The PDK used here is IHP SG13G2 with a modified .lib file: the timing, capacitance and power values were changed, while the .lef, .gds and wire RC files are unchanged. All results below are for the modified .lib, and differ from what the original PDK gives.

**src/rtl/trap_ctrl_if.sv**
```systemverilog
// trap_ctrl_if: connection between trap_ctrl and csr_file.
//   getCsr_addr  read address into csr_file
//   putCsr_addr  write address into csr_file
//   useCsr       write enable (csr_file writes on the negedge)
//   result       write data
//   csr          combinational read data from csr_file
//   mie          mstatus.MIE as seen by csr_file
//   mtvec_val    current mtvec contents
// master = trap_ctrl side, slave = csr_file side.
interface trap_ctrl_if #(
    parameter int W = 32,
    parameter int R = 3
);
    logic [R-1:0] getCsr_addr;
    logic [R-1:0] putCsr_addr;
    logic         useCsr;
    logic [W-1:0] result;
    logic [W-1:0] csr;
    logic         mie;
    logic [W-1:0] mtvec_val;

    modport master (
        output getCsr_addr, putCsr_addr, useCsr, result,
        input  csr, mie, mtvec_val
    );

    modport slave (
        input  getCsr_addr, putCsr_addr, useCsr, result,
        output csr, mie, mtvec_val
    );
endinterface

```
**src/rtl/trap_ctrl.sv**
```systemverilog
// trap_ctrl: machine-mode trap sequencer in front of csr_file.
// Accepts a synchronous exception, level interrupts or mret, sequences the
// MEPC / MCAUSE / MSTATUS writes through csr_file's single write port, then
// redirects the PC. The pipeline is stalled for the whole sequence.
// Ports:
//   clk, a_reset_n        clock, async active-low reset
//   irq                   level interrupt requests (lowest index wins)
//   exc_valid, exc_code   exception pulse and its cause code
//   mret                  mret pulse
//   epc                   PC to save in MEPC
//   csr_bus               csr_file read/write port (master side)
//   stall                 high in every non-IDLE state
//   pc_load, trap_pc      one-cycle PC redirect and its target
//   trap_ack              one-cycle pulse in the cycle after trap acceptance
//
// state    | meaning
// IDLE     | waiting; evaluates exc_valid > irq (if mie) > mret
// T_EPC    | write MEPC with latched epc, trap_ack high
// T_CAUSE  | write MCAUSE with latched cause
// T_STATUS | write MSTATUS (MPIE<=MIE, MIE<=0), register the jump target
// T_JUMP   | redirect PC to the trap vector
// R_STATUS | write MSTATUS (MIE<=MPIE, MPIE<=1)
// R_JUMP   | redirect PC to MEPC
module trap_ctrl #(
    parameter int W             = 32,
    parameter int R             = 3,
    parameter int NUM_IRQ       = 4,
    parameter int IRQ_CODE_BASE = 16
) (
    input  logic               clk,
    input  logic               a_reset_n,
    input  logic [NUM_IRQ-1:0] irq,
    input  logic               exc_valid,
    input  logic [3:0]         exc_code,
    input  logic               mret,
    input  logic [W-1:0]       epc,
    trap_ctrl_if.master        csr_bus,
    output logic               stall,
    output logic               pc_load,
    output logic [W-1:0]       trap_pc,
    output logic               trap_ack
);
    localparam int IDXW = (NUM_IRQ > 1) ? $clog2(NUM_IRQ) : 1;

    localparam logic [R-1:0] A_MSTATUS = R'(0);
    localparam logic [R-1:0] A_MEPC    = R'(3);
    localparam logic [R-1:0] A_MCAUSE  = R'(4);

    typedef enum logic [2:0] {
        IDLE     = 3'd0,
        T_EPC    = 3'd1,
        T_CAUSE  = 3'd2,
        T_STATUS = 3'd3,
        T_JUMP   = 3'd4,
        R_STATUS = 3'd5,
        R_JUMP   = 3'd6
    } state_t;

    state_t         state_q, state_d;
    logic [W-1:0]   cause_q, cause_d;
    logic [W-1:0]   epc_q, epc_d;
    logic [W-1:0]   target_q, target_d;
    logic           is_int_q, is_int_d;

    logic           irq_hit;
    logic [IDXW-1:0] irq_idx;
    logic [W-2:0]   irq_code;
    logic [W-1:0]   base;
    logic [W-1:0]   vec_off;

    // Scan downward so the lowest set index is the one left standing.
    always_comb begin
        irq_hit = 1'b0;
        irq_idx = '0;
        for (int k = NUM_IRQ - 1; k >= 0; k--) begin
            if (irq[k]) begin
                irq_hit = 1'b1;
                irq_idx = k[IDXW-1:0];
            end
        end
    end

    assign irq_code = (W-1)'(IRQ_CODE_BASE) + (W-1)'(irq_idx);
    assign base     = {csr_bus.mtvec_val[W-1:2], 2'b00};
    // 4*code modulo 2^W: the top bit of the code shifts out.
    assign vec_off  = {cause_q[W-3:0], 2'b00};

    always_ff @(posedge clk or negedge a_reset_n) begin
        if (!a_reset_n) begin
            state_q  <= IDLE;
            cause_q  <= '0;
            epc_q    <= '0;
            target_q <= '0;
            is_int_q <= 1'b0;
        end else begin
            state_q  <= state_d;
            cause_q  <= cause_d;
            epc_q    <= epc_d;
            target_q <= target_d;
            is_int_q <= is_int_d;
        end
    end

    always_comb begin
        state_d             = state_q;
        cause_d             = cause_q;
        epc_d               = epc_q;
        target_d            = target_q;
        is_int_d            = is_int_q;
        csr_bus.getCsr_addr = A_MSTATUS;
        csr_bus.putCsr_addr = '0;
        csr_bus.useCsr      = 1'b0;
        csr_bus.result      = '0;
        stall               = 1'b1;
        pc_load             = 1'b0;
        trap_pc             = '0;
        trap_ack            = 1'b0;

        case (state_q)
            IDLE: begin
                stall = 1'b0;
                if (exc_valid) begin
                    cause_d  = W'(exc_code);
                    is_int_d = 1'b0;
                    epc_d    = epc;
                    state_d  = T_EPC;
                end else if (csr_bus.mie && irq_hit) begin
                    cause_d  = {1'b1, irq_code};
                    is_int_d = 1'b1;
                    epc_d    = epc;
                    state_d  = T_EPC;
                end else if (mret) begin
                    state_d  = R_STATUS;
                end
            end
            T_EPC: begin
                trap_ack            = 1'b1;
                csr_bus.useCsr      = 1'b1;
                csr_bus.putCsr_addr = A_MEPC;
                csr_bus.result      = epc_q;
                state_d             = T_CAUSE;
            end
            T_CAUSE: begin
                csr_bus.useCsr      = 1'b1;
                csr_bus.putCsr_addr = A_MCAUSE;
                csr_bus.result      = cause_q;
                state_d             = T_STATUS;
            end
            T_STATUS: begin
                csr_bus.useCsr      = 1'b1;
                csr_bus.putCsr_addr = A_MSTATUS;
                csr_bus.result      = csr_bus.csr;
                csr_bus.result[7]   = csr_bus.csr[3];
                csr_bus.result[3]   = 1'b0;
                // Vectored only for interrupts in mode 01; modes 10/11 act as direct.
                if (csr_bus.mtvec_val[1:0] == 2'b01 && is_int_q)
                    target_d = base + vec_off;
                else
                    target_d = base;
                state_d = T_JUMP;
            end
            T_JUMP: begin
                pc_load = 1'b1;
                trap_pc = target_q;
                state_d = IDLE;
            end
            R_STATUS: begin
                csr_bus.useCsr      = 1'b1;
                csr_bus.putCsr_addr = A_MSTATUS;
                csr_bus.result      = csr_bus.csr;
                csr_bus.result[3]   = csr_bus.csr[7];
                csr_bus.result[7]   = 1'b1;
                state_d             = R_JUMP;
            end
            R_JUMP: begin
                csr_bus.getCsr_addr = A_MEPC;
                pc_load             = 1'b1;
                trap_pc             = csr_bus.csr;
                state_d             = IDLE;
            end
            default: begin
                stall   = 1'b0;
                state_d = IDLE;
            end
        endcase
    end
endmodule

```
**src/flat_wrapper.sv**
```systemverilog
// flat-port wrapper written by rule: the top's interface ports become plain ports
module trap_ctrl_flat 
#(
    parameter int W             = 32,
    parameter int R             = 3,
    parameter int NUM_IRQ       = 4,
    parameter int IRQ_CODE_BASE = 16
)
  (clk, a_reset_n, irq, exc_valid, exc_code, mret, epc, stall, pc_load, trap_pc, trap_ack, csr_bus_getCsr_addr, csr_bus_putCsr_addr, csr_bus_useCsr, csr_bus_result, csr_bus_csr, csr_bus_mie, csr_bus_mtvec_val);
  trap_ctrl_if #(.W(W), .R(R)) csr_bus_i ();
  input  logic clk;
  input  logic a_reset_n;
  input  logic [NUM_IRQ-1:0] irq;
  input  logic exc_valid;
  input  logic [3:0] exc_code;
  input  logic mret;
  input  logic [W-1:0] epc;
  output logic stall;
  output logic pc_load;
  output logic [W-1:0] trap_pc;
  output logic trap_ack;
  output wire logic [$bits(csr_bus_i.getCsr_addr)-1:0] csr_bus_getCsr_addr;
  output wire logic [$bits(csr_bus_i.putCsr_addr)-1:0] csr_bus_putCsr_addr;
  output wire logic [$bits(csr_bus_i.useCsr)-1:0] csr_bus_useCsr;
  output wire logic [$bits(csr_bus_i.result)-1:0] csr_bus_result;
  input wire logic [$bits(csr_bus_i.csr)-1:0] csr_bus_csr;
  input wire logic [$bits(csr_bus_i.mie)-1:0] csr_bus_mie;
  input wire logic [$bits(csr_bus_i.mtvec_val)-1:0] csr_bus_mtvec_val;
  assign csr_bus_getCsr_addr = csr_bus_i.getCsr_addr;
  assign csr_bus_putCsr_addr = csr_bus_i.putCsr_addr;
  assign csr_bus_useCsr = csr_bus_i.useCsr;
  assign csr_bus_result = csr_bus_i.result;
  assign csr_bus_i.csr = csr_bus_csr;
  assign csr_bus_i.mie = csr_bus_mie;
  assign csr_bus_i.mtvec_val = csr_bus_mtvec_val;
  trap_ctrl #(.W(W), .R(R), .NUM_IRQ(NUM_IRQ), .IRQ_CODE_BASE(IRQ_CODE_BASE)) u_core (.clk(clk), .a_reset_n(a_reset_n), .irq(irq), .exc_valid(exc_valid), .exc_code(exc_code), .mret(mret), .epc(epc), .csr_bus(csr_bus_i), .stall(stall), .pc_load(pc_load), .trap_pc(trap_pc), .trap_ack(trap_ack));
endmodule
```
**config.mk**
```make
export PLATFORM = ihp-sg13g2
export DESIGN_NAME = trap_ctrl_flat
export DESIGN_NICKNAME = d
export VERILOG_FILES = /design/src/rtl/trap_ctrl_if.sv /design/src/rtl/trap_ctrl.sv /design/src/flat_wrapper.sv
export SDC_FILE = /design/constraint.sdc
export NUM_CORES = 1
export LEC_CHECK = 0
export ABC_AREA = 0
export ABC_CLOCK_PERIOD_IN_PS = 2100
export BUFFER_PORTS_ARGS = -buffer_cell sg13g2_buf_2
export CORE_MARGIN = 24
export CORE_UTILIZATION = 40
export CTS_BUF_LIST = sg13g2_buf_4 sg13g2_buf_8 sg13g2_buf_16
export CTS_CLUSTER_SIZE = 7
export DETAILED_ROUTE_END_ITERATION = 12
export LIB_FILES = /design/modified/sg13g2_stdcell_typ_1p20V_25C.lib
export PLACE_DENSITY = 0.65
export SETUP_SLACK_MARGIN = 0.15
export SYNTH_ARGS = -nofsm -noshare
export SYNTH_HDL_FRONTEND = slang
export SYNTH_SLANG_ARGS = --single-unit
export TNS_END_PERCENT = 5
```
**constraint.sdc**
```tcl
create_clock -name clk -period 2.1 [get_ports clk]
set_input_delay 0.42 -clock clk [delete_from_list [all_inputs] [get_ports clk]]
set_output_delay 0.42 -clock clk [all_outputs]
set_load 0.005 [all_outputs]
```
**ihp-sg13g2_excerpts/config.mk**
```make
# From ihp-sg13g2/config.mk (excerpt)
# A value set with ?= is a default, which the design's own settings replace.
export DONT_USE_CELLS += \
sg13g2_lgcp_1 \
sg13g2_sighold \
sg13g2_slgcp_1 \
sg13g2_dfrbp_2
export IO_PLACER_V ?= Metal2
export IO_PLACER_H ?= Metal3
export CORE_MARGIN ?= 17.5
export PLACE_DENSITY ?= 0.65
export MIN_ROUTING_LAYER    ?= Metal2
export MAX_ROUTING_LAYER    ?= Metal5
```
**ihp-sg13g2_excerpts/tech.lef**
```lef
# From ihp-sg13g2/lef/sg13g2_tech.lef (excerpt)
LAYER Metal2
  TYPE ROUTING ;
  DIRECTION VERTICAL ;
  PITCH 0.48 ;
  WIDTH 0.20 ;
END Metal2
LAYER Metal3
  TYPE ROUTING ;
  DIRECTION HORIZONTAL ;
  PITCH 0.42 ;
  WIDTH 0.20 ;
END Metal3
LAYER Metal4
  TYPE ROUTING ;
  DIRECTION VERTICAL ;
  PITCH 0.48 ;
  WIDTH 0.20 ;
END Metal4
LAYER Metal5
  TYPE ROUTING ;
  DIRECTION HORIZONTAL ;
  PITCH 0.42 ;
  WIDTH 0.20 ;
END Metal5
# From ihp-sg13g2/lef/sg13g2_stdcell.lef (excerpt)
SITE CoreSite
  CLASS CORE ;
  SIZE 0.48 BY 3.78 ;
END CoreSite
```
**ihp-sg13g2_excerpts/setRC.tcl**
```tcl
# From ihp-sg13g2/setRC.tcl (excerpt)
# kohm/um and pF/um, for estimates until the routed wires are extracted.
set_layer_rc -layer Metal2 -resistance 2.53519E-03 -capacitance 1.69121E-04
set_layer_rc -layer Metal3 -resistance 1.54329E-03 -capacitance 1.82832E-04
set_layer_rc -layer Metal4 -resistance 6.31424E-04 -capacitance 1.66454E-04
set_layer_rc -layer Metal5 -resistance 6.84051E-04 -capacitance 8.57431E-05
set_wire_rc -signal -resistance 2.07259E-03 -capacitance 1.73072E-04
set_wire_rc -clock -resistance 2.48603E-03 -capacitance 1.44812E-04
```
**ihp-sg13g2_excerpts/modified/cells.lib**
```liberty
/* Modified .lib (not the original IHP SG13G2 values) */
/* An excerpt, not the whole library; the values are the modified ones that the flow read. Cells:
   for some kinds of gate, the type with the most total area after synthesis of the first run. It
   also covers part of the worst setup path after synthesis of the first run. Some of that path's
   arcs have their delay table, with only the index points near the path's slews and loads. Where
   several tables fit an arc's edges, the slowest sets its delay; tables that set no delay on this
   path are left out. The other tables are samples, cut to their first index points. Everything else
   is left out. */
/* /design/modified/sg13g2_stdcell_typ_1p20V_25C.lib (modified) */
library (sg13g2_stdcell_typ_1p20V_25C) {
  delay_model : table_lookup;
  capacitive_load_unit (1,pf);
  leakage_power_unit : "1pW";
  time_unit : "1ns";
  voltage_unit : "1V";
  nom_voltage : 1.2;
  power_lut_template (POWER_7x7ds1) {
    variable_1 : input_transition_time;
    variable_2 : total_output_net_capacitance;
  }
  lu_table_template (TIMING_DELAY_7x7ds1) {
    variable_1 : input_net_transition;
    variable_2 : total_output_net_capacitance;
  }
  power_lut_template (passive_POWER_7x1ds1) {
    variable_1 : input_transition_time;
  }
  cell (sg13g2_a21o_1) {
    area : 12.7008;
    pin (X) {
      direction : "output";
      function : "((A1*A2)+B1)";
      timing () {
        related_pin : "B1";
        timing_sense : positive_unate;
        timing_type : combinational;
        when : "(A1 * !A2)";
        cell_fall (TIMING_DELAY_7x7ds1) {
          index_1 ("0.0186, 0.0966");
          index_2 ("0.001, 0.0234");
          values ( \
            "0.082929, 0.142373", \
            "0.112746, 0.172532" \
          );
        }
      }
    }
    pin (A1) {
      direction : "input";
      capacitance : 0.00255453;
    }
    pin (A2) {
      direction : "input";
      capacitance : 0.0026389;
    }
    pin (B1) {
      direction : "input";
      capacitance : 0.00247373;
    }
  }
  cell (sg13g2_a21oi_1) {
    area : 9.072;
    cell_leakage_power : 204.914;
    pin (Y) {
      direction : "output";
      function : "!((A1*A2)+B1)";
    }
    pin (A1) {
      direction : "input";
      capacitance : 0.00283308;
    }
    pin (A2) {
      direction : "input";
      capacitance : 0.00286652;
    }
    pin (B1) {
      direction : "input";
      capacitance : 0.00270559;
    }
  }
  cell (sg13g2_and2_1) {
    area : 9.072;
    cell_leakage_power : 279.348;
    pin (X) {
      direction : "output";
      function : "(A*B)";
    }
    pin (A) {
      direction : "input";
      capacitance : 0.0022883;
    }
    pin (B) {
      direction : "input";
      capacitance : 0.00228251;
    }
  }
  cell (sg13g2_and3_2) {
    area : 12.7008;
    pin (X) {
      direction : "output";
      function : "(A*B*C)";
      timing () {
        related_pin : "C";
        timing_sense : positive_unate;
        timing_type : combinational;
        cell_rise (TIMING_DELAY_7x7ds1) {
          index_1 ("0.0186, 0.0966");
          index_2 ("0.001, 0.0468, 0.078");
          values ( \
            "0.158764, 0.27168, 0.329065", \
            "0.196892, 0.310159, 0.368005" \
          );
        }
      }
    }
    pin (A) {
      direction : "input";
      capacitance : 0.00229901;
    }
    pin (B) {
      direction : "input";
      capacitance : 0.00227156;
    }
    pin (C) {
      direction : "input";
      capacitance : 0.00227506;
    }
  }
  cell (sg13g2_buf_1) {
    area : 7.2576;
    cell_leakage_power : 229.459;
    pin (X) {
      direction : "output";
      function : "A";
    }
    pin (A) {
      direction : "input";
      capacitance : 0.00251236;
    }
  }
  cell (sg13g2_buf_8) {
    area : 23.5872;
    pin (X) {
      direction : "output";
      function : "A";
      timing () {
        related_pin : "A";
        timing_sense : positive_unate;
        timing_type : combinational;
        cell_rise (TIMING_DELAY_7x7ds1) {
          index_1 ("0.0186, 0.0966, 0.174");
          index_2 ("0.001, 0.1872");
          values ( \
            "0.0681619, 0.157027", \
            "0.114288, 0.204588", \
            "0.144297, 0.236992" \
          );
        }
      }
    }
    pin (A) {
      direction : "input";
      capacitance : 0.00950802;
    }
  }
  cell (sg13g2_dfrbpq_1) {
    area : 48.9888;
    cell_leakage_power : 689.197;
    pin (Q) {
      direction : "output";
      function : "IQ";
      timing () {
        related_pin : "CLK";
        timing_sense : non_unate;
        timing_type : rising_edge;
        cell_rise (TIMING_DELAY_7x7ds1) {
          index_1 ("0.0186, 0.0966, 0.174");
          index_2 ("0.001, 0.0234, 0.039");
          values ( \
            "0.137555, 0.194969, 0.233087", \
            "0.170617, 0.228538, 0.266758", \
            "0.193206, 0.25102, 0.28923" \
          );
        }
      }
    }
    pin (CLK) {
      direction : "input";
      capacitance : 0.00318513;
      internal_power () {
        rise_power (passive_POWER_7x1ds1) {
          index_1 ("0.0186, 0.0966");
          values ( \
            "0.0119305, 0.0115133" \
          );
        }
      }
    }
    pin (D) {
      direction : "input";
      capacitance : 0.00163256;
    }
    pin (RESET_B) {
      direction : "input";
      capacitance : 0.00584966;
    }
    ff (IQ,IQN) {
      clear : "RESET_B'";
      clocked_on : "CLK";
      next_state : "D";
    }
  }
  cell (sg13g2_inv_1) {
    area : 5.4432;
    cell_leakage_power : 121.596;
    pin (Y) {
      direction : "output";
      function : "!(A)";
      timing () {
        related_pin : "A";
        timing_sense : negative_unate;
        timing_type : combinational;
        cell_rise (TIMING_DELAY_7x7ds1) {
          index_1 ("0.0186, 0.0966");
          index_2 ("0.001, 0.0234, 0.039");
          values ( \
            "0.0285849, 0.118007, 0.17811", \
            "0.0553684, 0.177057, 0.239555" \
          );
        }
      }
    }
    pin (A) {
      direction : "input";
      capacitance : 0.00266673;
    }
  }
  cell (sg13g2_mux2_1) {
    area : 18.144;
    cell_leakage_power : 463.117;
    pin (X) {
      direction : "output";
      function : "(!S*A0)+(S*A1)";
      timing () {
        related_pin : "S";
        timing_sense : negative_unate;
        timing_type : combinational;
        when : "(A0 * !A1)";
        cell_fall (TIMING_DELAY_7x7ds1) {
          index_1 ("0.0966, 0.174, 0.3294");
          index_2 ("0.001, 0.0234");
          values ( \
            "0.256268, 0.354616", \
            "0.287966, 0.386138", \
            "0.333435, 0.431747" \
          );
        }
      }
      internal_power () {
        related_pin : "S";
        rise_power (POWER_7x7ds1) {
          index_1 ("0.0186, 0.0966");
          index_2 ("0.001, 0.0234");
          values ( \
            "0.00580913, 0.00605272", \
            "0.00575068, 0.00598191" \
          );
        }
      }
    }
    pin (A0) {
      direction : "input";
      capacitance : 0.00316983;
    }
    pin (A1) {
      direction : "input";
      capacitance : 0.00328846;
    }
    pin (S) {
      direction : "input";
      capacitance : 0.00575735;
    }
  }
  cell (sg13g2_nand2_1) {
    area : 7.2576;
    cell_leakage_power : 179.553;
    pin (Y) {
      direction : "output";
      function : "!(A*B)";
      internal_power () {
        related_pin : "B";
        rise_power (POWER_7x7ds1) {
          index_1 ("0.0186, 0.0966, 0.174");
          index_2 ("0.001, 0.0234, 0.039");
          values ( \
            "0.00178388, 0.0019188, 0.00189623", \
            "0.00164437, 0.00179431, 0.00179907", \
            "0.00175076, 0.00173792, 0.00177185" \
          );
        }
      }
    }
    pin (A) {
      direction : "input";
      capacitance : 0.00297251;
    }
    pin (B) {
      direction : "input";
      capacitance : 0.00306746;
    }
  }
  cell (sg13g2_nand4_1) {
    area : 10.8864;
    pin (Y) {
      direction : "output";
      function : "!(A*B*C*D)";
      timing () {
        related_pin : "B";
        timing_sense : negative_unate;
        timing_type : combinational;
        cell_fall (TIMING_DELAY_7x7ds1) {
          index_1 ("0.0186, 0.0966, 0.174");
          index_2 ("0.001, 0.0234");
          values ( \
            "0.0811944, 0.284086", \
            "0.110699, 0.320596", \
            "0.131711, 0.355218" \
          );
        }
      }
    }
    pin (A) {
      direction : "input";
      capacitance : 0.00295716;
    }
    pin (B) {
      direction : "input";
      capacitance : 0.00310065;
    }
    pin (C) {
      direction : "input";
      capacitance : 0.00311994;
    }
    pin (D) {
      direction : "input";
      capacitance : 0.00308932;
    }
  }
  cell (sg13g2_nor2_1) {
    area : 7.2576;
    cell_leakage_power : 104.484;
    pin (Y) {
      direction : "output";
      function : "!(A+B)";
    }
    pin (A) {
      direction : "input";
      capacitance : 0.00337515;
    }
    pin (B) {
      direction : "input";
      capacitance : 0.00324016;
    }
  }
  cell (sg13g2_nor4_2) {
    area : 21.7728;
    pin (Y) {
      direction : "output";
      function : "!(A+B+C+D)";
      timing () {
        related_pin : "D";
        timing_sense : negative_unate;
        timing_type : combinational;
        cell_rise (TIMING_DELAY_7x7ds1) {
          index_1 ("0.174, 0.3294, 0.6408");
          index_2 ("0.001, 0.0468");
          values ( \
            "0.135733, 0.510687", \
            "0.168232, 0.585507", \
            "0.215931, 0.719277" \
          );
        }
      }
    }
    pin (A) {
      direction : "input";
      capacitance : 0.00639236;
    }
    pin (B) {
      direction : "input";
      capacitance : 0.00634605;
    }
    pin (C) {
      direction : "input";
      capacitance : 0.00629599;
    }
    pin (D) {
      direction : "input";
      capacitance : 0.00614271;
    }
  }
  cell (sg13g2_o21ai_1) {
    area : 9.072;
    cell_leakage_power : 278.608;
    pin (Y) {
      direction : "output";
      function : "!((A1+A2)*B1)";
      timing () {
        related_pin : "A1";
        timing_sense : negative_unate;
        timing_type : combinational;
        cell_rise (TIMING_DELAY_7x7ds1) {
          index_1 ("0.0186, 0.0966");
          index_2 ("0.001, 0.0234, 0.039");
          values ( \
            "0.0614942, 0.205737, 0.304505", \
            "0.0877204, 0.235549, 0.334578" \
          );
        }
      }
    }
    pin (A1) {
      direction : "input";
      capacitance : 0.00357384;
    }
    pin (A2) {
      direction : "input";
      capacitance : 0.00354104;
    }
    pin (B1) {
      direction : "input";
      capacitance : 0.00340221;
    }
  }
  cell (sg13g2_or2_1) {
    area : 9.072;
    cell_leakage_power : 145.917;
    pin (X) {
      direction : "output";
      function : "(A+B)";
      timing () {
        related_pin : "A";
        timing_sense : positive_unate;
        timing_type : combinational;
        cell_rise (TIMING_DELAY_7x7ds1) {
          index_1 ("0.0186, 0.0966");
          index_2 ("0.001, 0.0234, 0.039");
          values ( \
            "0.0941324, 0.204309, 0.276843", \
            "0.156196, 0.267247, 0.339868" \
          );
        }
      }
    }
    pin (A) {
      direction : "input";
      capacitance : 0.00207375;
    }
    pin (B) {
      direction : "input";
      capacitance : 0.00192958;
    }
  }
  cell (sg13g2_tielo) {
    area : 7.2576;
    cell_leakage_power : 118.01;
    pin (L_LO) {
      direction : "output";
      function : "0";
    }
  }
  cell (sg13g2_xnor2_1) {
    area : 14.5152;
    cell_leakage_power : 412.906;
    pin (Y) {
      direction : "output";
      function : "!(A^B)";
      timing () {
        related_pin : "A";
        timing_sense : non_unate;
        timing_type : combinational;
        cell_rise (TIMING_DELAY_7x7ds1) {
          index_1 ("0.0186, 0.0966");
          index_2 ("0.001, 0.0234");
          values ( \
            "0.055484, 0.190143", \
            "0.0835766, 0.222955" \
          );
        }
      }
    }
    pin (A) {
      direction : "input";
      capacitance : 0.00607153;
    }
    pin (B) {
      direction : "input";
      capacitance : 0.00549537;
    }
  }
}
```
# results with the modified .lib
### Yosys cells after proc, flatten, opt, wreduce, memory -nomap -nowiden

Index checks and enable logic that the tools add are counted.

* add/subtract/negate cells: 2
* multiplexer cells: 27
* reductions and logical operators: 8
* bitwise operators: 0
* eq/ne operators: 8
* shift-type cells: 0
* $mul: 0
* divide/modulo/power cells: 0
* $lt $le $gt $ge: 0

Operators by type and width (count)
* $mux W32: 5
* $pmux W32 S4: 1
* $pmux W32 S2: 1
* $add A32 B32 Y32: 1
* $pmux W3 S5: 1
* $mux W1: 10
* $mux W2: 5
* $eq A3 B3 Y1 const B: 3
* $mux W3: 3
* $add A5 B2 Y6 const A: 1
* $eq A3 B2 Y1 const B: 2
* $pmux W3 S2: 1
* $reduce_or A6 Y1: 1
* $ne A4 B3 Y1 const B: 1
* $reduce_or A4 Y1: 1
* $eq A3 B1 Y1 const B: 1
* $logic_not A3 Y1: 1
* $eq A2 B1 Y1 const B: 1
* $logic_and A1 B1 Y1: 2
* $reduce_and A2 Y1: 1
* $reduce_bool A2 Y1: 1
* $reduce_or A2 Y1: 1

* memories: 0
* bits in latches: 0
* word-level logic and storage cells: 50
* bits in registers: 100
* memory bits (read-only): 0
* output and inout bits: 74
* input bits: 109
* memory bits (writable): 0

### Longest topological paths before layout

Gate-level depths: netlist of the first run.

* depth in word-level cells: 8
* gate-level depth with buffers: 9
* depth with buffers taken out: 6

### Worst setup path before layout of the first run

OpenSTA, ideal clock, no wires.

* path kind: in2reg
* from: input csr_bus_mtvec_val[10]
* to: register u_core.target_q[29]
* library setup time: 0.104 ns
* slack: 0.222 ns
* required time: 1.996 ns
* arrival time: 1.773 ns
* buffers on the path: 2
* cell stages on the path: 8
* cells stage by stage: and3_2 buf_8 and4_1 buf_8 nand4_1 nor4_2 mux2_1 a21o_1

* cells in the longest elaborated chain, start to end: 2

RTL lines
* start, declared: line flat_wrapper.sv:28 `input wire logic [$bits(csr_bus_i.mtvec_val)-1:0] csr_bus_mtvec_val;`
* $add A32 B32 Y32: line trap_ctrl.sv:157 `target_d = base + vec_off;`
* $mux W32: line trap_ctrl.sv:156 `if (csr_bus.mtvec_val[1:0] == 2'b01 && is_int_q)`
* end signal, assigned: line trap_ctrl.sv:99 `target_q <= target_d;`
* end, declared: line trap_ctrl.sv:62 `logic [W-1:0] target_q, target_d;`

Every way passes these cells.
A chain may end at the register's enable or synchronous reset.

### Worst setup path in the final report of the first run

* from: register u_core.state_q[1]
* to: output csr_bus_result[0]

* cells in the longest elaborated chain, start to end: 2
* elaborated cells between the ends (all ways): 5
* classes of those cells: eq/ne (4); mux (1)

RTL lines
* start, declared: line trap_ctrl.sv:59 `state_t state_q, state_d;`
* start signal, assigned: line trap_ctrl.sv:96 `state_q <= state_d;`
* $eq A3 B3 Y1, or another cell as far along: line trap_ctrl.sv:119 `case (state_q)`
* $pmux W32 S4 (*): line trap_ctrl.sv:119
* end, declared: line flat_wrapper.sv:25 `output wire logic [$bits(csr_bus_i.result)-1:0] csr_bus_result;`

Mark *: on every way between the ends. The rest lies on a longest branch, timed or not.

### Use of the excerpt's cells after synthesis of the first run

Cells by type
* dfrbpq_1: count 70, total area 3429.2 sq um
* mux2_1: count 48, total area 870.9 sq um
* nand2_1: count 75, total area 544.3 sq um
* a21oi_1: count 41, total area 372.0 sq um
* o21ai_1: count 29, total area 263.1 sq um
* buf_1: count 33, total area 239.5 sq um
* xnor2_1: count 15, total area 217.7 sq um
* nor2_1: count 29, total area 210.5 sq um
* inv_1: count 38, total area 206.8 sq um
* a21o_1: count 16, total area 203.2 sq um
* and2_1: count 22, total area 199.6 sq um
* nand4_1: count 8, total area 87.1 sq um
* buf_8: count 2, total area 47.2 sq um
* nor4_2: count 2, total area 43.5 sq um
* or2_1: count 2, total area 18.1 sq um
* and3_2: count 1, total area 12.7 sq um
* tielo: count 1, total area 7.3 sq um
* other types (13): count 135, total area 1361.4 sq um
* all cells: count 567, total area 8334.2 sq um

### Worst setup path after synthesis of the first run, arc by arc

OpenSTA, ideal clock, no wires.

* path kind: in2reg
* arrival at the input port: 0.4200 ns

Arc by arc
* and3_2: arc C to X, transitions rise to rise, input transition 0.0000 ns, fanout 1, load 0.0097 pF, cell delay 0.1710 ns, arrival at the output 0.5910 ns
* buf_8: arc A to X, transitions rise to rise, input transition 0.0589 ns, fanout 7, load 0.0195 pF, cell delay 0.1009 ns, arrival at the output 0.6919 ns
* and4_1: arc B to X, transitions rise to rise, input transition 0.0307 ns, fanout 1, load 0.0097 pF, cell delay 0.2087 ns, arrival at the output 0.9006 ns
* buf_8: arc A to X, transitions rise to rise, input transition 0.0817 ns, fanout 8, load 0.0252 pF, cell delay 0.1171 ns, arrival at the output 1.0178 ns
* nand4_1: arc B to Y, transitions rise to fall, input transition 0.0352 ns, fanout 2, load 0.0119 pF, cell delay 0.1867 ns, arrival at the output 1.2045 ns
* nor4_2: arc D to Y, transitions fall to rise, input transition 0.1902 ns, fanout 1, load 0.0058 pF, cell delay 0.1790 ns, arrival at the output 1.3834 ns
* mux2_1: arc S to X, transitions rise to fall, input transition 0.1707 ns, fanout 1, load 0.0024 pF, cell delay 0.2928 ns, arrival at the output 1.6763 ns
* a21o_1: arc B1 to X, transitions fall to fall, input transition 0.0508 ns, fanout 1, load 0.0016 pF, cell delay 0.0969 ns, arrival at the output 1.7732 ns

* arrival time: 1.7732 ns
* required time: 1.9955 ns
* slack: 0.2223 ns

# results with the modified .lib
==> results of run 1 <==
timing repair:
item	in CTS	in global routing
gates cloned	0	0
gates resized for setup	3	16
endpoints found under the setup margin	47	55
setup buffers	1	1
stage by stage:
stage / TNS (ns) / util, %
after floorplan: 0 / -
after global placement: 0 / 50.71
after detailed placement: -0.0007943 / 50.71
after CTS: 0 / 54.77
after global routing: 0 / 55.05
final: 0 / 55.05
layout make-up:
| class | instances | area [sq um] |
|---|---|---|
| fill | 1138 | 9052 |
| multi-input combinational | 409 | 4287 |
| sequential | 70 | 3429 |
| timing repair buffer | 264 | 2351 |
| clock buffer | 17 | 749.3 |
| inverter | 38 | 208.7 |
| clock inverter | 10 | 54.43 |
| tie | 1 | 7.258 |
critical path, cell delays in order, from the launching register on:
cell and delay (ns):
sg13g2_dfrbpq_1 0.20, sg13g2_buf_1 0.19, sg13g2_nor2_1 0.31, sg13g2_a22oi_1 0.14, sg13g2_o21ai_1 0.11, sg13g2_buf_2 0.13
flip-flops by register name, summed over array words and instances (netlist names):
register,cells
u_core.cause_q,5
u_core.epc_q,32
u_core.state_q,3
u_core.target_q,30
how the worst max path moves through the flow:
stage                                   from                         endpoint  slack [ns]
2_1_floorplan          csr_bus_mtvec_val[10]  u_core.target_q[29]$_DFFE_PN0P_        0.22
4_1_cts        u_core.state_q[1]$_DFFE_PN0P_                      trap_pc[25]         0.1
6_report       u_core.state_q[1]$_DFFE_PN0P_                csr_bus_result[0]        0.22
3_5_place_dp           csr_bus_mtvec_val[12]  u_core.target_q[24]$_DFFE_PN0P_     -0.0008
5_1_grt        u_core.state_q[1]$_DFFE_PN0P_                      trap_pc[25]         0.1
3_3_place_gp            csr_bus_mtvec_val[9]  u_core.target_q[24]$_DFFE_PN0P_        0.11
placed cells by master, fill, tap and decap left out, types with 14 or more instances in the layout:
cell	n
sg13g2_a21o_1	16
sg13g2_a21oi_1	41
sg13g2_a22oi_1	31
sg13g2_and2_1	22
sg13g2_buf_1	60
sg13g2_buf_16	16
sg13g2_buf_2	197
sg13g2_dfrbpq_1	70
sg13g2_inv_1	47
sg13g2_mux2_1	48
sg13g2_nand2_1	75
sg13g2_nand2b_1	35
sg13g2_nor2_1	28
sg13g2_nor4_1	14
sg13g2_o21ai_1	29
sg13g2_xnor2_1	15
per-layer routing:
layer | part of all wire [%] | vias to the layer above | wire, um | global-route usage [%]
Metal5 | 0 | - | 0 | 0
Metal2 | 54 | 2185 | 12620 | 21.15
Metal4 | 2.3 | 0 | 536 | 0
Metal1 | - | 2458 | - | -
Metal3 | 43 | 94 | 10110 | 12.96
cells by family (layout without fill, tap and decap cells):
kind of cell | Yosys count | in the layout
flops | 70 | 70
mux | 48 | 48
xor+xnor | 16 | 16
other cells | 1 | 1
simple gates | 227 | 227
compound gates | 118 | 118
buf+inv | 87 | 329
power by group through the flow:
stage	clock network [mW]	registers [mW]	logic [mW]
2_1_floorplan	0	3.09	1.36
3_3_place_gp	0	3.22	2.13
3_5_place_dp	0	3.23	2.18
4_1_cts	1.35	3.22	2.20
5_1_grt	1.41	3.27	2.50
6_report	1.33	3.21	2.23
==> impl_metrics.env, run 1 <==
export IMPL_syn_inst=567
export IMPL_detail_route_drc_violations=0
export IMPL_wire_per_inst_um=28.76
export IMPL_global_route_wire_length_before_repair_mm=34.26
export IMPL_synth_top_cell_area_share_pct=41.15
export IMPL_worstHoldEndpoint="u_core.cause_q[2]$_DFFE_PN0P_"
export IMPL_startpoint_type="flip-flop"
export IMPL_drt_wl_total_mm=23.26
export IMPL_critPathMaxFanout=8
export IMPL_pd_cells_nw_per_um2=611.1
export IMPL_start_util_pct=41.39
export IMPL_ys_dominant_reg_cell="sg13g2_dfrbpq_1"
export IMPL_max_capacitance_violation_count=0
export IMPL_cts_buffers_inserted=17
export IMPL_post_synth_num_cell_types=30
export IMPL_fp_dieH_um=192.4
export IMPL_p_leak_nw=1278
export IMPL_comb_power_share_pct=32.9
export IMPL_postLayoutSetupSlackWorst_ns=0.2226
export IMPL_critical_path_endpoint_type="output pin"
export IMPL_initialDrtViolationCount=298
export IMPL_switchingPower_mw=2.073
export IMPL_hold_path_startpoint="exc_code[2]"
export IMPL_grt_remaining_overflow=0
export IMPL_layout_min_cycle_time_ns=1.877
export IMPL_dpl_cell_area_sq_um=10210
export IMPL_first_pass_iters=4
export IMPL_nNetsFinal=910
export IMPL_portBuffers=181
export IMPL_criticalPathCategory="reg -> out"
export IMPL_crit_reg2reg_launch="u_core.state_q[2]$_DFFE_PN0P_"
export IMPL_p_total_mw=6.776
export IMPL_synth_common_cells="75 x sg13g2_nand2_1, 70 x sg13g2_dfrbpq_1, 48 x sg13g2_mux2_1"
export IMPL_muxShareOfSynthArea_pct=10.45
export IMPL_detailedPlacementHpwl_mm=19.81
export IMPL_post_route_cells_drive_above_1_share_pct=28.06
export IMPL_synth_most_common_cell="sg13g2_nand2_1"
export IMPL_timing_reg2reg_setup_slack_ns=0.34
export IMPL_skew_pair_late_insertion_delay_ns=0.39
export IMPL_power_switching_share_pct=30.60
export IMPL_clock_skew_final_ns=0.01003
export IMPL_internal_power_mw=4.701
export IMPL_clock_pin_slew_reported_for_the_worst_setup_and_hold_paths_after_clock_tree_synthesis_ns=0.04
export IMPL_ir_worst_vdd_uv=19820
export IMPL_gp_congestion=0.6078
export IMPL_grt_use_total_pct=8.308
export IMPL_fp_dieW_um=192.4
export IMPL_synth_largest_area_cell="sg13g2_dfrbpq_1"
export IMPL_synth_avg_cell_area_sq_um=14.70
export IMPL_floorplan_die_area_sq_um=37000
export IMPL_clock_sinks=70
export IMPL_final_hold_worst_slack_ns=0.2297
export IMPL_critical_path_required_ns=1.68
export IMPL_synth_area_sq_um=8335
export IMPL_finalMaxSlewViolations=0
export IMPL_areaGrowthSynthToFinish_pct=33.02
export IMPL_tightestPinTransition_ns=0.4823
export IMPL_place_detailed_instances=780
export IMPL_synth_comb_area_leader="simple AND/OR/NAND/NOR gates"
export IMPL_pwr_share_clk_pct=19.7
export IMPL_run_status="finished, violations left"
export IMPL_reg2reg_to="u_core.target_q[25]$_DFFE_PN0P_"
export IMPL_postLayoutCellArea_sq_um=11090
export IMPL_route_detailed_vias_per_inst=5.855
export IMPL_setup_violations_final=0
export IMPL_antennaDiodeCount=0
export IMPL_synthesis_nets=676
export IMPL_grt_antenna_before_repair=0
export IMPL_netlist_top_cells_area="sg13g2_dfrbpq_1 41%, sg13g2_mux2_1 10%, sg13g2_nand2_1 6.5%"
export IMPL_unrepaired_setup_endpoints_after_global_routing="yes"
export IMPL_htreeDepth=4
export IMPL_max_slew_margin_pct=80.77
export IMPL_antenna_left=0
export IMPL_synthesis_yosys_warnings=1
export IMPL_nWellTaps=0
export IMPL_synth_compound_area_share_pct=14.27
export IMPL_maximum_number_of_pins_on_one_net_before_global_route_repair=17
export IMPL_grt_pass1_vias=4862
export IMPL_max_freq_mhz=532.6
export IMPL_fanout_violations=1
export IMPL_post_synth_and_or_nand_nor_area_fraction_pct=23.82
export IMPL_design_core_area_sq_um=20140
export IMPL_cts_hold_repair_buffers=0
export IMPL_xor_xnor_fraction_of_synth_area_pct=2.787
export IMPL_placementRows=37
export IMPL_final_cell_count_no_fill=809
export IMPL_pre_cts_ws_ns=-0.0007943
export IMPL_worst_r2r_path_depth=7
export IMPL_timing_final_hold_violations=0
export IMPL_share_of_the_clock_period_used_by_the_worst_path_pct=89.40
export IMPL_cp_data_arrival_time_ns=1.46
export IMPL_hold_class="in -> reg"
export IMPL_seq_power_share_pct=47.4
export IMPL_cts_root_buf="sg13g2_buf_8"
export IMPL_synth_yosys_seq_area_share_pct=41.15
export IMPL_io_pins=183
export IMPL_clock_tree_buf_depth=2
export IMPL_whs_path_depth=3
export IMPL_cts_tree="done"
export IMPL_violated_checks="max-fanout violations"
export IMPL_yosys_register_bits=70
export IMPL_number_of_vias_in_the_routed_layout=4737
Power figures use the tool's default switching activity.
==> inputs of run 2 (changes only) <==
Settings changed: CELL_PAD_IN_SITES_DETAIL_PLACEMENT set to 1, CELL_PAD_IN_SITES_GLOBAL_PLACEMENT set to 2, CORE_UTILIZATION 40 to 31, PLACE_DENSITY 0.65 to 0.8.
# results with the modified .lib
==> run 2 against run 1 <==
Net effect:
- the flow still finishes with violations (max-fanout violations)
- highest routed layer unchanged
- clock-buffer cell count stayed put
- via count increased by 0.57%
- wire length rose by 13%
==> impl_metrics.env, run 2 (synthesis gave the netlist of run 1 again) <==
export IMPL_nWellTaps=0
export IMPL_seq_power_share_pct=46.8
export IMPL_max_slew_margin_pct=81.17
export IMPL_criticalPathCategory="reg -> out"
export IMPL_clock_pin_slew_reported_for_the_worst_setup_and_hold_paths_after_clock_tree_synthesis_ns=0.04
export IMPL_max_capacitance_violation_count=0
export IMPL_clock_skew_final_ns=0.003870
export IMPL_cts_tree="done"
export IMPL_wire_per_inst_um=32.16
export IMPL_tightestPinTransition_ns=0.4722
export IMPL_htreeDepth=4
export IMPL_cts_root_buf="sg13g2_buf_8"
export IMPL_hold_class="in -> reg"
export IMPL_fanout_violations=1
export IMPL_antennaDiodeCount=0
export IMPL_fp_dieH_um=212.0
export IMPL_nNetsFinal=917
export IMPL_cp_data_arrival_time_ns=1.47
export IMPL_unrepaired_setup_endpoints_after_global_routing="yes"
export IMPL_start_util_pct=32.08
export IMPL_floorplan_die_area_sq_um=44930
export IMPL_finalMaxSlewViolations=0
export IMPL_p_total_mw=6.908
export IMPL_fillers=1901
export IMPL_number_of_vias_in_the_routed_layout=4764
export IMPL_maximum_number_of_pins_on_one_net_before_global_route_repair=17
export IMPL_portBuffers=181
export IMPL_p_leak_nw=1841
export IMPL_clock_sinks=70
export IMPL_first_pass_iters=4
export IMPL_ir_worst_vdd_uv=5373
export IMPL_design_core_area_sq_um=25990
export IMPL_grt_pass1_vias=5221
export IMPL_timing_final_hold_violations=0
export IMPL_timing_critical_path_from="u_core.state_q[2]$_DFFE_PN0P_"
export IMPL_largestRegisters="u_core.epc_q: 32 flops, u_core.target_q: 30 flops, u_core.cause_q: 5 flops"
export IMPL_skew_pair_late_insertion_delay_ns=0.38
export IMPL_pd_cells_nw_per_um2=615.9
export IMPL_post_route_setup_tns_ns=0
export IMPL_detail_route_drc_violations=0
export IMPL_power_switching_share_pct=31.32
export IMPL_placementRows=42
export IMPL_critPathMaxFanout=8
export IMPL_detailedPlacementHpwl_mm=22.42
export IMPL_hold_path_startpoint="exc_code[2]"
export IMPL_grt_remaining_overflow=0
export IMPL_drt_wl_total_mm=26.24
export IMPL_startpoint_type="flip-flop"
export IMPL_crit_reg2reg_launch="u_core.state_q[2]$_DFFE_PN0P_"
export IMPL_critical_path_endpoint_type="output pin"
export IMPL_comb_power_share_pct=34.0
export IMPL_share_of_the_clock_period_used_by_the_worst_path_pct=89.92
export IMPL_multiInputGateArea_sq_um=4309
export IMPL_gp_congestion=0.5604
export IMPL_dpl_cell_area_sq_um=10190
export IMPL_grt_antenna_before_repair=0
export IMPL_cts_buffers_inserted=17
export IMPL_initialDrtViolationCount=263
export IMPL_layout_min_cycle_time_ns=1.888
export IMPL_max_freq_mhz=529.6
export IMPL_most_common_cell_after_layout_fill_and_taps_aside="sg13g2_buf_2"
export IMPL_areaGrowthSynthToFinish_pct=34.57
export IMPL_internal_power_mw=4.742
export IMPL_switchingPower_mw=2.164
export IMPL_critical_path_required_ns=1.68
export IMPL_grt_use_total_pct=7.520
export IMPL_seqCellArea_sq_um=3431
export IMPL_global_route_wire_length_before_repair_mm=38.12
export IMPL_largest_register_ffs=32
export IMPL_route_detailed_vias_per_inst=5.838
export IMPL_clock_tree_buf_depth=2
export IMPL_postLayoutCellArea_sq_um=11220
export IMPL_setup_violations_final=0
export IMPL_violated_checks="max-fanout violations"
export IMPL_run_status="finished, violations left"
export IMPL_pwr_share_clk_pct=19.3
export IMPL_fp_dieW_um=212.0
export IMPL_post_route_cells_drive_above_1_share_pct=29.29
export IMPL_antenna_left=0
export IMPL_io_pins=183
export IMPL_commonest_non_fill_non_tap_cells_in_the_layout="200 x sg13g2_buf_2, 74 x sg13g2_nand2_1, 69 x sg13g2_dfrbpq_1"
export IMPL_regMostFlops="u_core.epc_q"
## run 2: cell count changes in the layout (fill, tap and decap cells not counted), sizes merged
cell	previous run	this run
buf	281	288
## run 2: path summary, 6_finish.rpt
| kind | end | slack (ns) | depth (start not counted) |
|---|---|---|---|
| max reg2reg | u_core.target_q[28]$_DFFE_PN0P_ | 0.26 | 8 |
| min in group asynchronous | u_core.target_q[9]$_DFFE_PN0P_ | 0.33 | 1 |
| max | csr_bus_result[10] | 0.21 | 6 |
| max in group asynchronous | u_core.cause_q[4]$_DFFE_PN0P_ | 1.17 | 3 |
| min reg2reg | u_core.target_q[13]$_DFFE_PN0P_ | 0.27 | 2 |
| min | u_core.cause_q[2]$_DFFE_PN0P_ | 0.24 | 3 |
## run 2: through the flow
step | worst slack, ns | cells | util [%] | hold slack, ns
after floorplan | 0.2223 | 567 | - | 0.2425
after global placement | 0.09086 | 779 | 39.23 | 0.2553
after detailed placement | 0.06270 | 779 | 39.23 | 0.2610
after CTS | 0.1264 | 808 | 42.52 | 0.2261
after global routing | 0.1049 | 816 | 43.16 | 0.2357
final | 0.2117 | 816 | 43.16 | 0.2353
## run 2: per-layer routing
| layer | vias to the layer above | track usage (%) | wire length, um | part of all wire (%) |
|---|---|---|---|---|
| Metal5 | - | 0 | 0 | 0 |
| Metal4 | 0 | 0.08771 | 267 | 1.0 |
| Metal3 | 49 | 11.61 | 11260 | 43 |
| Metal2 | 2239 | 19.21 | 14720 | 56 |
| Metal1 | 2476 | - | - | - |
## run 2: worst max-delay path, stage by stage (launching register included)
cell             delay (ns)
sg13g2_dfrbpq_1        0.24
sg13g2_nand2b_2        0.21
sg13g2_a21oi_2         0.20
sg13g2_buf_2           0.20
sg13g2_a22oi_1         0.08
sg13g2_inv_1           0.06
sg13g2_buf_2           0.10
## run 2: timing repair
item                                    4_1_cts  5_1_grt
hold buffers                                  0        0
gates resized for setup                       8       21
pin swaps                                     1        3
endpoints found under the setup margin       55       56
gates cloned                                  0        0
setup buffers                                 2        8
## run 2: layout make-up
cell class,count,area share (%)
inverter,38,1.860
multi-input combinational,409,38.42
timing repair buffer,271,21.90
clock buffer,17,6.681
clock inverter,10,0.4853
sequential,70,30.59
tie,1,0.06470
## run 2: power by group through the flow
stage               sequential (mW)  combinational [mW]  clock [mW]
detailed placement             3.24                2.24           0
finish                         3.23                2.35        1.33
global route                   3.29                2.61        1.41
floorplan                      3.09                1.36           0
global placement               3.22                2.16           0
CTS                            3.23                2.28        1.35
==> inputs of run 3 (changes only) <==
Settings changed: RECOVER_POWER set to 50.
# results with the modified .lib
==> run 3 against run 2 <==
Net effect:
- the flow still finishes with violations (max-fanout violations)
- first-iteration DRC count fell by 0.38%
- fmax fell by 1.9%
- wire length barely moved
- critical path depth rose by 1
- cell count did not move
- die area did not move
- clock skew barely moved
- total power fell by 0.15%
- clock-buffer cell count did not move
- sequential share of layout area rose by 0.068 points
- register-to-register slack got worse by 0.03 ns
- utilization fell by 0.12 points
- largest power group unchanged
==> impl_metrics.env, run 3 (synthesis gave the netlist of run 1 again) <==
export IMPL_post_route_setup_tns_ns=0
export IMPL_reg2reg_to="u_core.target_q[28]$_DFFE_PN0P_"
export IMPL_postLayoutCellArea_sq_um=11190
export IMPL_max_freq_mhz=519.7
export IMPL_most_common_cell_after_layout_fill_and_taps_aside="sg13g2_buf_2"
export IMPL_grt_antenna_before_repair=0
export IMPL_cp_data_arrival_time_ns=1.50
export IMPL_setup_violations_final=0
export IMPL_timing_final_hold_violations=0
export IMPL_wl_metal2_mm=14.70
export IMPL_tightestPinTransition_ns=0.4695
export IMPL_critical_path_endpoint_type="output pin"
export IMPL_multiInputGateArea_sq_um=4304
export IMPL_fillers=1905
export IMPL_pd_cells_nw_per_um2=616.6
export IMPL_number_of_vias_in_the_routed_layout=4778
export IMPL_clock_sinks=70
export IMPL_finalCoreUtilization_pct=43.05
export IMPL_criticalPathCategory="reg -> out"
export IMPL_wl_metal4_um=276
export IMPL_antennaDiodeCount=0
export IMPL_portBuffers=181
export IMPL_fp_dieW_um=212.0
export IMPL_violated_checks="max-fanout violations"
export IMPL_critPathCapture="trap_pc[21]"
export IMPL_grt_use_total_pct=7.520
export IMPL_maximum_number_of_pins_on_one_net_before_global_route_repair=17
export IMPL_largestRegisters="u_core.epc_q: 32 flops, u_core.target_q: 30 flops, u_core.cause_q: 5 flops"
export IMPL_p_leak_nw=1842
export IMPL_max_slew_margin_pct=81.28
export IMPL_clock_skew_final_ns=0.004324
export IMPL_htreeDepth=4
export IMPL_timing_critical_path_from="u_core.state_q[0]$_DFFE_PN0P_"
export IMPL_layout_min_cycle_time_ns=1.924
export IMPL_placementRows=42
export IMPL_startpoint_type="flip-flop"
export IMPL_post_route_cells_drive_above_1_share_pct=28.43
export IMPL_worst_r2r_path_depth=8
export IMPL_initialDrtViolationCount=262
export IMPL_unrepaired_setup_endpoints_after_global_routing="yes"
export IMPL_grt_pass1_vias=5221
export IMPL_share_of_the_clock_period_used_by_the_worst_path_pct=91.63
export IMPL_route_detailed_vias_per_inst=5.855
export IMPL_gp_congestion=0.5604
export IMPL_clock_pin_slew_reported_for_the_worst_setup_and_hold_paths_after_clock_tree_synthesis_ns=0.04
export IMPL_first_pass_iters=4
export IMPL_regMostFlops="u_core.epc_q"
export IMPL_critical_path_required_ns=1.68
export IMPL_crit_reg2reg_launch="u_core.state_q[2]$_DFFE_PN0P_"
export IMPL_wire_per_inst_um=32.17
export IMPL_largest_register_ffs=32
export IMPL_clock_tree_buf_depth=2
export IMPL_nWellTaps=0
export IMPL_hold_class="in -> reg"
export IMPL_dpl_cell_area_sq_um=10190
export IMPL_cts_root_buf="sg13g2_buf_8"
export IMPL_areaGrowthSynthToFinish_pct=34.20
export IMPL_floorplan_die_area_sq_um=44930
export IMPL_cts_buffers_inserted=17
export IMPL_ir_worst_vdd_uv=5765
export IMPL_grt_remaining_overflow=0
export IMPL_fp_dieH_um=212.0
export IMPL_detailedPlacementHpwl_mm=22.42
export IMPL_drt_wl_total_mm=26.25
export IMPL_antenna_left=0
export IMPL_commonest_non_fill_non_tap_cells_in_the_layout="197 x sg13g2_buf_2, 74 x sg13g2_nand2_1, 70 x sg13g2_dfrbpq_1"
export IMPL_nNetsFinal=917
export IMPL_cts_tree="done"
export IMPL_p_total_mw=6.897
export IMPL_wl_metal3_mm=11.27
export IMPL_max_capacitance_violation_count=0
export IMPL_skew_pair_late_insertion_delay_ns=0.38
export IMPL_seqCellArea_sq_um=3429
export IMPL_finalMaxSlewViolations=0
export IMPL_io_pins=183
export IMPL_start_util_pct=32.08
export IMPL_critPathMaxFanout=8
export IMPL_detail_route_drc_violations=0
export IMPL_run_status="finished, violations left"
export IMPL_fanout_violations=1
export IMPL_design_core_area_sq_um=25990
export IMPL_global_route_wire_length_before_repair_mm=38.12
export IMPL_timing_reg2reg_setup_slack_ns=0.23
run 3: worst min path at each step:
| stage | from | to | slack, ns | depth (start not counted) |
|---|---|---|---|---|
| floorplan | u_core.target_q[10]$_DFFE_PN0P_ | u_core.target_q[10]$_DFFE_PN0P_ | 0.24 | 2 |
| global placement | u_core.target_q[13]$_DFFE_PN0P_ | u_core.target_q[13]$_DFFE_PN0P_ | 0.26 | 2 |
| detailed placement | u_core.target_q[5]$_DFFE_PN0P_ | u_core.target_q[5]$_DFFE_PN0P_ | 0.26 | 2 |
| CTS | exc_code[2] | u_core.cause_q[2]$_DFFE_PN0P_ | 0.23 | 3 |
| global route | exc_code[2] | u_core.cause_q[2]$_DFFE_PN0P_ | 0.24 | 3 |
| finish | exc_code[2] | u_core.cause_q[2]$_DFFE_PN0P_ | 0.23 | 3 |
run 3: critical path: stages, from the launching register on:
cell             delay (ns)
sg13g2_dfrbpq_1        0.19
sg13g2_inv_1           0.19
sg13g2_nand2_2         0.11
sg13g2_buf_4           0.14
sg13g2_buf_1           0.10
sg13g2_buf_1           0.16
sg13g2_a21oi_1         0.10
sg13g2_buf_2           0.13
run 3: layout make-up:
cell class              instances  area share [%]
repair buffers                271           21.77
tie cells                       1         0.06488
clock buffers                  17           6.699
clock inverters                10          0.4866
inverters                      38           1.849
multi-input cells             409           38.48
flip-flops and latches         70           30.66
run 3: layer usage:
metal / vias to the layer above / track usage [%] / part of all wire, %
Metal1: 2476 / - / -
Metal2: 2250 / 19.21 / 56
Metal3: 52 / 11.61 / 43
Metal4: 0 / 0.08771 / 1.1
Metal5: - / 0 / 0
run 3: power breakdown:
part | internal [mW] | total [mW] | switching [mW]
Sequential | 2.92 | 3.23 | 0.306
Combinational | 0.999 | 2.34 | 1.34
Clock | 0.817 | 1.33 | 0.510
run 3: stage by stage:
step | cells | setup WS [ns] | hold WS, ns
CTS | 808 | 0.1264 | 0.2261
detailed placement | 779 | 0.06270 | 0.2610
global placement | 779 | 0.09086 | 0.2553
global route | 816 | 0.04764 | 0.2357
finish | 816 | 0.1758 | 0.2349
floorplan | 567 | 0.2223 | 0.2425
run 3: timing repair:
| action | 4_1_cts | 5_1_grt |
|---|---|---|
| hold endpoints to repair | 0 | 0 |
| resized for setup | 8 | 21 |
| hold buffers | 0 | 0 |
| setup buffers | 2 | 8 |
| pin swaps | 1 | 3 |
| setup endpoints to repair | 55 | 56 |
